### src/rtl/modulator_pkg.sv
// Shared types and default constants for the modulator front-end (Pack stage).
package modulator_pkg;

   // Frame sequencer FSM states.
   typedef enum logic [2:0] {
      IDLE,
      PRE,
      SYNC,
      LEN,
      PAY,
      DRAIN,
      GAP
   } state_t;

   localparam logic [7:0]  DEF_PREAMBLE_BYTE = 8'h55;
   localparam logic [15:0] DEF_SYNC_WORD     = 16'hD391;
   localparam int          DEF_GAP_LEN       = 16;

   // Header bytes that follow the preamble: two sync bytes plus the length byte.
   localparam int HDR_LEN = 3;

   // Total bytes on the wire for one frame carrying n payload bytes.
   function automatic int frame_bytes(input int preamble_len, input int n);
      return preamble_len + HDR_LEN + n;
   endfunction

endpackage

### src/rtl/frame_sequencer_if.sv
// Handshake and control bundle between a host/modulator pair and the frame sequencer.
// The master side drives start/length, payload and downstream ready; the
// slave side (the sequencer) drives the payload ready, output byte and status.
interface frame_sequencer_if #(
   parameter int SIZE_INPUT_BIT = 8
);
   logic                      i_start;
   logic [7:0]                i_length;
   logic [SIZE_INPUT_BIT-1:0] i_data;
   logic                      i_valid;
   logic                      o_ready_payload;
   logic [SIZE_INPUT_BIT-1:0] o_data;
   logic                      o_valid;
   logic                      i_ready_output;
   logic                      o_busy;
   logic                      o_done;

   modport master (
      output i_start, i_length, i_data, i_valid, i_ready_output,
      input  o_ready_payload, o_data, o_valid, o_busy, o_done
   );

   modport slave (
      input  i_start, i_length, i_data, i_valid, i_ready_output,
      output o_ready_payload, o_data, o_valid, o_busy, o_done
   );
endinterface

### src/rtl/frame_sequencer.sv
// Frame builder in front of the modulator byte input: preamble, sync word,
// length byte, then N host payload bytes, followed by an enforced idle gap.
// Output is a single valid/ready register that can reload on the cycle it
// transfers, so an unstalled frame streams at one byte per cycle.
module frame_sequencer
   import modulator_pkg::*;
#(
   parameter int          SIZE_INPUT_BIT = 8,
   parameter int          PREAMBLE_LEN   = 4,
   parameter logic [7:0]  PREAMBLE_BYTE  = DEF_PREAMBLE_BYTE,
   parameter logic [15:0] SYNC_WORD      = DEF_SYNC_WORD,
   parameter int          GAP_LEN        = DEF_GAP_LEN
) (
   input logic               i_clk,
   input logic               i_reset,
   frame_sequencer_if.slave  bus
);

   localparam logic [3:0] PRE_LAST = 4'(PREAMBLE_LEN - 1);
   localparam logic [7:0] GAP_INIT = 8'(GAP_LEN);

   state_t                    state_reg;
   logic [3:0]                cnt_reg;        // preamble / sync byte index
   logic [7:0]                len_reg;        // latched payload length N
   logic [7:0]                remaining_reg;  // payload bytes still to load
   logic [7:0]                gap_reg;        // idle cycles left after the frame
   logic [SIZE_INPUT_BIT-1:0] data_reg;
   logic                      valid_reg;
   logic                      busy_reg;

   logic load;
   logic xfer;

   // The output register may take a new byte when empty or when draining this cycle.
   assign load = !valid_reg || bus.i_ready_output;
   assign xfer = valid_reg && bus.i_ready_output;

   // Payload is pulled only in PAY, and only when the output register can take it.
   assign bus.o_ready_payload = (state_reg == PAY) && load;
   // Done marks the transfer of the final frame byte itself.
   assign bus.o_done          = (state_reg == DRAIN) && xfer;
   assign bus.o_data          = data_reg;
   assign bus.o_valid         = valid_reg;
   assign bus.o_busy          = busy_reg;

   // Frame FSM with its counters and the output byte register.
   always_ff @(posedge i_clk or negedge i_reset) begin
      if (!i_reset) begin
         state_reg     <= IDLE;
         cnt_reg       <= '0;
         len_reg       <= '0;
         remaining_reg <= '0;
         gap_reg       <= '0;
         data_reg      <= '0;
         valid_reg     <= 1'b0;
         busy_reg      <= 1'b0;
      end else begin
         // A transfer empties the register unless a state below reloads it.
         if (xfer) begin
            valid_reg <= 1'b0;
         end

         case (state_reg)
            IDLE: begin
               busy_reg <= 1'b0;
               if (bus.i_start) begin
                  len_reg   <= bus.i_length;
                  busy_reg  <= 1'b1;
                  cnt_reg   <= '0;
                  state_reg <= PRE;
               end
            end

            PRE: begin
               if (load) begin
                  data_reg  <= SIZE_INPUT_BIT'(PREAMBLE_BYTE);
                  valid_reg <= 1'b1;
                  if (cnt_reg == PRE_LAST) begin
                     cnt_reg   <= '0;
                     state_reg <= SYNC;
                  end else begin
                     cnt_reg <= cnt_reg + 4'd1;
                  end
               end
            end

            SYNC: begin
               if (load) begin
                  valid_reg <= 1'b1;
                  if (cnt_reg == 4'd0) begin
                     data_reg <= SIZE_INPUT_BIT'(SYNC_WORD[15:8]);
                     cnt_reg  <= 4'd1;
                  end else begin
                     data_reg  <= SIZE_INPUT_BIT'(SYNC_WORD[7:0]);
                     cnt_reg   <= '0;
                     state_reg <= LEN;
                  end
               end
            end

            LEN: begin
               if (load) begin
                  data_reg  <= SIZE_INPUT_BIT'(len_reg);
                  valid_reg <= 1'b1;
                  if (len_reg == 8'd0) begin
                     state_reg <= DRAIN;
                  end else begin
                     remaining_reg <= len_reg;
                     state_reg     <= PAY;
                  end
               end
            end

            PAY: begin
               // No byte is invented while the host is starved.
               if (bus.i_valid && load) begin
                  data_reg      <= bus.i_data;
                  valid_reg     <= 1'b1;
                  remaining_reg <= remaining_reg - 8'd1;
                  if (remaining_reg == 8'd1) begin
                     state_reg <= DRAIN;
                  end
               end
            end

            DRAIN: begin
               if (xfer) begin
                  if (GAP_LEN == 0) begin
                     busy_reg  <= 1'b0;
                     state_reg <= IDLE;
                  end else begin
                     gap_reg   <= GAP_INIT;
                     state_reg <= GAP;
                  end
               end
            end

            GAP: begin
               gap_reg <= gap_reg - 8'd1;
               if (gap_reg <= 8'd1) begin
                  busy_reg  <= 1'b0;
                  state_reg <= IDLE;
               end
            end

            default: begin
               state_reg <= IDLE;
            end
         endcase
      end
   end

endmodule

### src/flat_wrapper.sv
// flat-port wrapper written by rule: the top's interface ports become plain ports
module frame_sequencer_flat import modulator_pkg::*;
#(
   parameter int          SIZE_INPUT_BIT = 8,
   parameter int          PREAMBLE_LEN   = 4,
   parameter logic [7:0]  PREAMBLE_BYTE  = DEF_PREAMBLE_BYTE,
   parameter logic [15:0] SYNC_WORD      = DEF_SYNC_WORD,
   parameter int          GAP_LEN        = DEF_GAP_LEN
)
  (i_clk, i_reset, bus_i_start, bus_i_length, bus_i_data, bus_i_valid, bus_i_ready_output, bus_o_ready_payload, bus_o_data, bus_o_valid, bus_o_busy, bus_o_done);
  frame_sequencer_if #(.SIZE_INPUT_BIT(SIZE_INPUT_BIT)) bus_i ();
  input logic i_clk;
  input logic i_reset;
  input wire logic [$bits(bus_i.i_start)-1:0] bus_i_start;
  input wire logic [$bits(bus_i.i_length)-1:0] bus_i_length;
  input wire logic [$bits(bus_i.i_data)-1:0] bus_i_data;
  input wire logic [$bits(bus_i.i_valid)-1:0] bus_i_valid;
  input wire logic [$bits(bus_i.i_ready_output)-1:0] bus_i_ready_output;
  output wire logic [$bits(bus_i.o_ready_payload)-1:0] bus_o_ready_payload;
  output wire logic [$bits(bus_i.o_data)-1:0] bus_o_data;
  output wire logic [$bits(bus_i.o_valid)-1:0] bus_o_valid;
  output wire logic [$bits(bus_i.o_busy)-1:0] bus_o_busy;
  output wire logic [$bits(bus_i.o_done)-1:0] bus_o_done;
  assign bus_i.i_start = bus_i_start;
  assign bus_i.i_length = bus_i_length;
  assign bus_i.i_data = bus_i_data;
  assign bus_i.i_valid = bus_i_valid;
  assign bus_i.i_ready_output = bus_i_ready_output;
  assign bus_o_ready_payload = bus_i.o_ready_payload;
  assign bus_o_data = bus_i.o_data;
  assign bus_o_valid = bus_i.o_valid;
  assign bus_o_busy = bus_i.o_busy;
  assign bus_o_done = bus_i.o_done;
  frame_sequencer #(.SIZE_INPUT_BIT(SIZE_INPUT_BIT), .PREAMBLE_LEN(PREAMBLE_LEN), .PREAMBLE_BYTE(PREAMBLE_BYTE), .SYNC_WORD(SYNC_WORD), .GAP_LEN(GAP_LEN)) u_core (.i_clk(i_clk), .i_reset(i_reset), .bus(bus_i));
endmodule
### config.mk
export PLATFORM = asap7
export DESIGN_NAME = frame_sequencer_flat
export DESIGN_NICKNAME = d
export VERILOG_FILES = /design/src/rtl/modulator_pkg.sv /design/src/rtl/frame_sequencer_if.sv /design/src/rtl/frame_sequencer.sv /design/src/flat_wrapper.sv
export SDC_FILE = /design/constraint.sdc
export NUM_CORES = 1
export LEC_CHECK = 0
export BUFFER_PORTS_ARGS = -buffer_cell BUFx3_ASAP7_75t_R
export CAP_MARGIN = 10
export CELL_PAD_IN_SITES_DETAIL_PLACEMENT = 0
export CELL_PAD_IN_SITES_GLOBAL_PLACEMENT = 1
export CORE_ASPECT_RATIO = 0.6
export CORE_MARGIN = 2.5
export CORE_UTILIZATION = 42
export CORNER = BC
export DETAILED_ROUTE_END_ITERATION = 16
export GPL_ROUTABILITY_DRIVEN = 0
export PLACE_DENSITY_LB_ADDON = 0.1
export SETUP_SLACK_MARGIN = 20.0
export SYNTH_ARGS = -nofsm -noshare
export SYNTH_HDL_FRONTEND = slang
export SYNTH_SLANG_ARGS = --single-unit
export TNS_END_PERCENT = 100
### constraint.sdc
# times in ps, capacitances in fF
create_clock -name i_clk -period 190 [get_ports i_clk]
set_input_delay 47.5 -clock i_clk [delete_from_list [all_inputs] [get_ports i_clk]]
set_output_delay 47.5 -clock i_clk [all_outputs]
set_load 2 [all_outputs]
==> results of run 1 <==
-- worst paths after layout --
path	from	end	slack, ps
worst max-delay path	u_core.bus.o_valid	bus_o_done	-23
worst min-delay path	i_reset	u_core.bus.o_data[4]	10
worst max register to register	u_core.state_reg[0]	u_core.remaining_reg[5]	-22
worst min register to register	u_core.bus.o_data[6]	u_core.bus.o_data[6]	39
max in group asynchronous	i_reset	u_core.len_reg[4]	145
min in group i_clk	bus_i_length[1]	u_core.len_reg[1]	14
-- area by class of cell --
class | count | area, sq um | share of cell area [%]
clock buffer | 7 | 0.758 | 1.60
inverter | 36 | 1.63 | 3.44
multi-input combinational | 168 | 17.8 | 37.6
sequential | 41 | 15.5 | 32.8
tap | 50 | 1.46 | 3.07
tie | 41 | 1.79 | 3.78
timing repair buffer | 86 | 8.43 | 17.8
-- timing repair --
| action | CTS | global route |
|---|---|---|
| setup endpoints to repair | 33 | 40 |
| pin swaps | 20 | 11 |
| gates resized for setup | 17 | 13 |
| gates cloned | 1 | 1 |
| hold buffers | 0 | 0 |
| setup buffers | 13 | 2 |
-- metal layers --
layer | GRT usage (%) | vias up | wire length (um)
M1 | - | 1112 | -
M2 | 13.8 | 1641 | 384
M3 | 7.95 | 196 | 347
M4 | 2.83 | 11 | 137
M5 | 0.769 | 0 | 12
M6 | 0 | 0 | 0
M7 | 0 | - | 0
-- kinds of logic after synthesis --
family	Yosys count	share of synthesized area, %
xor gates and xnor gates	1	0.448
other	1	0.122
buffers and inverters	48	7.58
and+or+nand+nor	84	22.2
AOI/OAI and AO/OA	83	26.2
DFF	41	43.4
-- power by group through the flow --
| stage | combinational [mW] | sequential (mW) | clock, mW |
|---|---|---|---|
| global route | 1.63 | 0.657 | 0.210 |
| finish | 1.56 | 0.648 | 0.196 |
| CTS | 1.52 | 0.648 | 0.198 |
| detailed placement | 1.38 | 0.666 | 0 |
| global placement | 1.38 | 0.662 | 0 |
| floorplan | 1.02 | 0.671 | 0 |
-- Yosys cell counts (9+ instances only) --
cell type	n	area (sq um)
INVx1	36	1.57
AO21x1	30	2.62
DFFASRHQNx1	41	15.5
OA21x2	9	0.919
NOR2x1	18	1.57
OR3x1	9	0.787
AND4x1	11	1.12
NAND2x1	10	0.875
AND2x2	11	0.962
AND3x1	9	0.787
-- worst register-to-register path: stages (launching register included) --
cell and delay [ps]:
DFFASRHQNx1 49, BUFx3 20, NAND2x2 13, BUFx6f 15, BUFx6f 13, OR2x6 18, AOI211x1 21, BUFx6f 23
OAI21x1 10, AO22x1 18
-- stage by stage --
stage / total power, mW / util, %
2_1_floorplan: 1.69 / -
3_3_place_gp: 2.04 / 55.0
3_5_place_dp: 2.05 / 55.0
4_1_cts: 2.37 / 58.3
5_1_grt: 2.49 / 59.1
6_report: 2.41 / 59.1
-- cells in the final DEF, fill, tap and decap left out, types with 2 or more instances in the layout --
cell type / Yosys / final
OR5x1: 2 / 2
NOR3x1: 2 / 2
AO22x1: 8 / 7
AND5x1: 2 / 2
AOI21x1: 5 / 5
OR3x1: 9 / 7
OAI21x1: 8 / 8
TIEHIx1: 1 / 41
BUFx6f: 3 / 15
OR4x1: 4 / 4
NOR2x1: 18 / 16
OR3x2: 0 / 2
AOI211x1: 2 / 2
AO21x1: 30 / 29
INVx2: 0 / 4
AND3x1: 9 / 9
AO221x1: 7 / 7
OA211x2: 4 / 4
INVx1: 36 / 32
AO32x1: 4 / 4
OA22x2: 2 / 2
AND2x2: 11 / 11
BUFx3: 0 / 70
BUFx4: 0 / 5
OR2x2: 4 / 3
NOR2x2: 0 / 2
AOI22x1: 2 / 2
NAND2x1: 10 / 9
NAND2x2: 1 / 2
OA21x2: 9 / 9
DFFASRHQNx1: 41 / 41
AND4x1: 11 / 11
==> results.md, run 1 <==
- Asr flop ratio synth: 100%
- DRC: 0
- Overflow after GRT: 0
- CTS Sinks: 41
- DRT iter0 DRCs: 84
- Placed Cells: 405
- Die H: 12.2 um
- Synth warn: 1
- Number of global-route vias before repair: 2534
- Run status: finished, violations left
- DRT Pass-1 Iters: 3
- Max H-tree Level: 2
- Starting Density: 44.6%
- Max Cap Viol: 0
- Final Skew: 2.89 ps
- Die area: 206 sq um
- Fin Hold WS: 10.1 ps
- Fin crit period: 213 ps
- Crit. path cell count: 4
- Combinational power share: 65.0%
- DP Area: 44.1 sq um
- First-pass GRT wire length: 1.35 mm
- Setup TNS: -308 ps
- Top Family by Delay on Critical Path: simple AND/OR/NAND/NOR gates
- Post-Layout Inst Area: 47.4 sq um
- Number of buffers and inverters on the critical path: 2
- Reg2Reg Depth: 9
- Pint: 1.46 mW
- Share of cells above drive strength 1: 36.1%
- Via Count: 2960
- DR WL/cell: 2.05 um
- Total GRT Usage: 5.16%
- Sw frac: 39.3%
- Worst min path class: primary input to asynchronous set/reset pin
- DIE WIDTH: 16.9 um
- Crit path cell chain: OR3x1, OR3x2, INVx2, BUFx6f
- Largest net degree at the start of global routing: 42
- Pwr/cell area: 50800 nW/um^2
- Crit Path Category: flip-flop to primary output
- Pre-CTS WS: -6.03 ps
- Synth Area per Inst: 0.139 sq um
- Slowest cell delay on critical path: 45 ps
- TritonCTS clock tree: done
- Critical path required time: 143 ps
- Hold Vio Cnt, Final: 0
- Row Count: 25
- Sequential power share: 26.9%
- Leak pwr: 25.5 nW
- Kind of end point of the critical path: primary output
- N_diodes: 0
- Final WS setup: -22.7 ps
- Root buffer cell: BUFx4
- Max-slew violation count: 0
- Post-synthesis cell count: 258
- Layout area overhead: 32.5%
- CTS Buf Count: 5
- Core box area: 80.2 sq um
- # port buffers: 32
- Relative slew slack: 62.3%
- Psw: 0.947 mW
- Library cells used by synthesis: 33
- Reg clk slew, reported paths: 18 ps
- Mapped cell area: 35.8 sq um
- Critical Path AT: 165 ps
- Routed WL: 881 um
- Routed Antenna Nets: 0
- Post-DR vias/cell: 6.90
- Startpoint types: flip-flop
- Post-route clock period utilization: 112%
- # nets final: 400
- Final setup viols: 22
- Io pins: 33
- Unrepaired setup endpoints after global routing: true
- HPWL Detailed: 674 um
- Yosys reg bits: 41
- Fin cells: 429
- Failing checks: negative setup slack
- Max Freq: 4.70 GHz
- Slew @ Worst Pin: 121 ps
- Fillers: 457
- Clock Latency Late Sink: 43 ps
- CP Max Fanout: 2
- Peak supply drop: 10900 uV
- Sequential fraction of the synthesis area: 43.4%
- Slowest CP cell: DFFASRHQNx1
- Clock power share: 8.1%
- Clock buffer depth: 2
- Ys flop type: DFFASRHQNx1
(Power assumes the default switching activity.)
==> run 2, diff against run 1 <==
Settings changed: RECOVER_POWER from default to 50.
==> results.md, run 2 (same netlist as run 1, synthesis figures left out) <==
- Run status: finished, violations left
- Failing checks: negative setup slack
- First-pass GRT wire length: 1.35 mm
- Clock Latency Late Sink: 43 ps
- Commonest non-fill, non-tap cell in the layout: BUFx3
- DIE WIDTH: 16.9 um
- CTS Sinks: 41
- Pwr/cell area: 50800 nW/um^2
- Number of global-route vias before repair: 2534
- CTS Buf Count: 5
- # nets final: 400
- Final WS setup: -22.7 ps
- Die area: 206 sq um
- Slowest cell delay on critical path: 45 ps
- Worst min path class: primary input to flip-flop
- Pre-CTS WS: -6.03 ps
- TritonCTS clock tree: done
- Leak pwr: 25.5 nW
- Hold Vio Cnt, Final: 0
- HPWL Detailed: 674 um
- Crit path cell chain: OR3x1, OR3x2, INVx2, BUFx6f
- Via Count: 2960
- Routed Antenna Nets: 0
- Die H: 12.2 um
- Io pins: 33
- Number of buffers and inverters on the critical path: 2
- Tot Pwr: 2.41 mW
- Fin crit period: 213 ps
- Kind of end point of the critical path: primary output
- Top Family by Delay on Critical Path: simple AND/OR/NAND/NOR gates
- Highest-count cells in the layout ignoring fill and taps: BUFx3, DFFASRHQNx1, TIEHIx1
- Largest net degree at the start of global routing: 42
- Root buffer cell: BUFx4
- M2 Wirelength: 384 um
- Routed WL: 881 um
- Peak supply drop: 10900 uV
- Max Freq: 4.70 GHz
- Post-route clock period utilization: 112%
- Routed wl M4: 137 um
- Total GRT Usage: 5.16%
- DR WL/cell: 2.05 um
- Slew @ Worst Pin: 156 ps
- Final Skew: 2.89 ps
- Crit Path Category: flip-flop to primary output
- Max Used Layer: M5
- Clock buffer depth: 2
- Core box area: 80.2 sq um
- DRC: 0
- Max Cap Viol: 0
- Critical path required time: 143 ps
- Post-Layout Inst Area: 47.4 sq um
- Row Count: 25
- # port buffers: 32
- Setup TNS: -308 ps
- CP Max Fanout: 2
- Final setup viols: 22
- WL M3: 347 um
- DRT Pass-1 Iters: 3
- Relative slew slack: 51.3%
- Startpoint types: flip-flop
- Starting Density: 44.6%
- Slowest CP cell: DFFASRHQNx1
- Max-slew violation count: 0
- Fillers: 458
- Reg clk slew, reported paths: 18 ps
- N_diodes: 0
- Post-DR vias/cell: 6.90
- Unrepaired setup endpoints after global routing: true
- Max H-tree Level: 2
- DP Area: 44.1 sq um
- Layout area overhead: 32.5%
- Critical Path AT: 165 ps
- Share of cells above drive strength 1: 36.1%
- Overflow after GRT: 0
- DRT iter0 DRCs: 84
run 2: changes by cell type in the layout (fill, tap and decap cells not counted):
| cell | previous run | this run |
|---|---|---|
| BUFx2 | 1 | 2 |
| BUFx3 | 70 | 69 |
run 2: layer usage:
layer | vias to the layer above | track usage (%)
M4 | 11 | 2.83
M3 | 196 | 7.95
M6 | 0 | 0
M7 | - | 0
M2 | 1641 | 13.8
M1 | 1112 | -
M5 | 0 | 0.769
run 2: path summary, 6_finish.rpt:
kind / end / cells after the start / slack, ps / from
min in group asynchronous: u_core.bus.o_data[4] / 1 / 23 / i_reset
max in group asynchronous: u_core.len_reg[4] / 1 / 128 / i_reset
max: bus_o_done / 4 / -23 / u_core.bus.o_valid
min reg2reg: u_core.bus.o_data[6] / 1 / 39 / u_core.bus.o_data[6]
min: u_core.len_reg[1] / 2 / 14 / bus_i_length[1]
max reg2reg: u_core.remaining_reg[5] / 9 / -22 / u_core.state_reg[0]
run 2: where the power goes:
group | internal [mW] | switching [mW]
Sequential | 0.539 | 0.109
Clock | 0.0936 | 0.102
Combinational | 0.828 | 0.736
Total | 1.46 | 0.947
run 2: layout make-up:
cell class	count	area (sq um)	share of cell area, %
flip-flops and latches	41	15.5	32.8
well taps	50	1.46	3.08
repair buffers	86	8.41	17.7
clock buffers	7	0.758	1.60
tie cells	41	1.79	3.78
inverters	36	1.63	3.44
multi-input cells	168	17.8	37.6
run 2: what timing repair did:
| action | CTS | global route |
|---|---|---|
| hold buffers | 0 | 0 |
| resized for setup | 17 | 13 |
| pin swaps | 20 | 11 |
| setup endpoints to repair | 33 | 40 |
| gates cloned | 1 | 1 |
| setup buffers | 13 | 2 |
run 2: per-stage QoR:
stage	cells	hold WS (ps)	util (%)
floorplan	298	30.6	-
global placement	405	38.1	55.0
detailed placement	405	38.6	55.0
CTS	426	14.3	58.3
global route	429	13.2	59.1
finish	429	14.3	59.1
==> run 3, diff against run 2 <==
--- a/constraint.sdc
+++ b/constraint.sdc
@@ -4,2 +4,2 @@
 set_output_delay 47.5 -clock i_clk [all_outputs]
-set_load 2 [all_outputs]
+set_load 5 [all_outputs]
==> results.md, run 3 (same netlist as run 1, synthesis figures left out) <==
- Worst min path class: primary input to flip-flop
- Die H: 12.2 um
- Total GRT Usage: 5.27%
- Crit Path Category: flip-flop to primary output
- # port buffers: 32
- DIE WIDTH: 16.9 um
- Worst r2r src: u_core.state_reg[0]
- Leak pwr: 25.9 nW
- Max-slew violation count: 0
- DRT iter0 DRCs: 75
- DP Area: 44.1 sq um
- CTS Buf Count: 5
- Relative slew slack: 55.7%
- Clock buffer depth: 2
- Layout area overhead: 33.8%
- Startpoint types: flip-flop
- Commonest non-fill, non-tap cell in the layout: BUFx3
- Crit path from: u_core.state_reg[2]
- Slew @ Worst Pin: 142 ps
- CTS Sinks: 41
- Max H-tree Level: 2
- Fin crit period: 224 ps
- Largest net degree at the start of global routing: 42
- HP Start: bus_i_length[4]
- Final WS setup: -33.9 ps
- Clock Latency Late Sink: 42 ps
- N_diodes: 0
- Core box area: 80.2 sq um
- Post-DR vias/cell: 6.87
- HPWL Detailed: 668 um
- Post-Layout Inst Area: 47.9 sq um
- Run status: finished, violations left
- Max Freq: 4.47 GHz
- Starting Density: 44.6%
- Peak supply drop: 9530 uV
- TritonCTS clock tree: done
- Root buffer cell: BUFx4
- Highest-count cells in the layout ignoring fill and taps: BUFx3, DFFASRHQNx1, TIEHIx1
- CP Max Fanout: 4
- Routed WL: 892 um
- Overflow after GRT: 0
- Critical path required time: 143 ps
- DRC: 0
- Fin cells: 431
- Routed Antenna Nets: 0
- Placed Cells: 405
- Critical Path AT: 176 ps
- Hold_buf cts: 0
- Unrepaired setup endpoints after global routing: true
- Slowest cell delay on critical path: 53 ps
- Post-route clock period utilization: 118%
- Die area: 206 sq um
- Slowest CP cell: DFFASRHQNx1
- Max Cap Viol: 0
- Pwr/cell area: 51600 nW/um^2
- Row Count: 25
- Final Skew: 2.31 ps
- DR WL/cell: 2.07 um
- Number of global-route vias before repair: 2594
- First-pass GRT wire length: 1.39 mm
- Kind of end point of the critical path: primary output
- Hold Vio Cnt, Final: 0
- DRT Pass-1 Iters: 3
- # nets final: 403
- Via Count: 2962
- Failing checks: negative setup slack
- Crit path cell chain: OR3x1, OR3x2, INVx2, BUFx6f
- Io pins: 33
- Final setup viols: 19
- Reg clk slew, reported paths: 17 ps
- Share of cells above drive strength 1: 36.7%
## run 3: changes by cell type in the layout (fill, tap and decap cells not counted), moves of 2 or more
cell    before  now
AND2x2      11    9
AND2x4       0    2
BUFx3       69   73
BUFx6f      15   13
INVx2        4    2
INVx3        0    2
## run 3: power breakdown
group          total, mW  switching (mW)  internal [mW]  leakage (nW)
logic               1.61           0.789          0.825          20.6
clock network      0.204           0.105         0.0988         0.609
registers          0.651           0.112          0.539          4.71
total               2.47            1.01           1.46          25.9
## run 3: through the flow
stage	worst slack [ps]	setup TNS (ps)	hold slack (ps)	total power [mW]	util, %
final	-33.9	-165	15.6	2.47	59.7
after global routing	-38.5	-296	13.4	2.56	59.7
after CTS	-37.1	-99.6	14.7	2.41	58.3
after detailed placement	-9.24	-26.4	38.4	2.10	55.0
after global placement	-8.88	-13.6	37.8	2.09	55.0
after floorplan	-16.4	-66.5	30.6	1.74	-
## run 3: worst max-delay path, delay by kind of cell, from the launching register on
kind / cells / cell delay [ps]
simple gates: 2 / 57
buf+inv: 2 / 22
flops: 1 / 53
## run 3: layout make-up
type / count / area (sq um)
well taps: 50 / 1.46
multi-input cells: 168 / 18.1
repair buffers: 89 / 8.59
clock buffers: 6 / 0.744
tie cells: 41 / 1.79
fillers: 471 / 32.3
inverters: 36 / 1.66
flip-flops and latches: 41 / 15.5
## run 3: metal layers
layer | wire, um | vias up | global-route usage (%)
M7 | 0 | - | 0
M6 | 0 | 0 | 0
M5 | 10 | 0 | 0.789
M4 | 136 | 14 | 3.02
M3 | 349 | 201 | 7.88
M2 | 396 | 1630 | 14.2
M1 | - | 1117 | -
## run 3: worst paths after layout
path | endpoint | slack [ps] | depth (start not counted)
max in group asynchronous | u_core.len_reg[1] | 133 | 1
worst max register to register | u_core.remaining_reg[5] | -10 | 8
min in group asynchronous | u_core.bus.o_data[4] | 26 | 1
worst min register to register | u_core.gap_reg[5] | 38 | 1
worst max-delay path | bus_o_done | -34 | 4
worst min-delay path | u_core.len_reg[4] | 16 | 2
## run 3: repair_timing
item	in CTS	in global routing
setup endpoints to repair	41	41
setup buffers	12	6
pin swaps	13	15
resized for setup	21	11
cloned	1	1
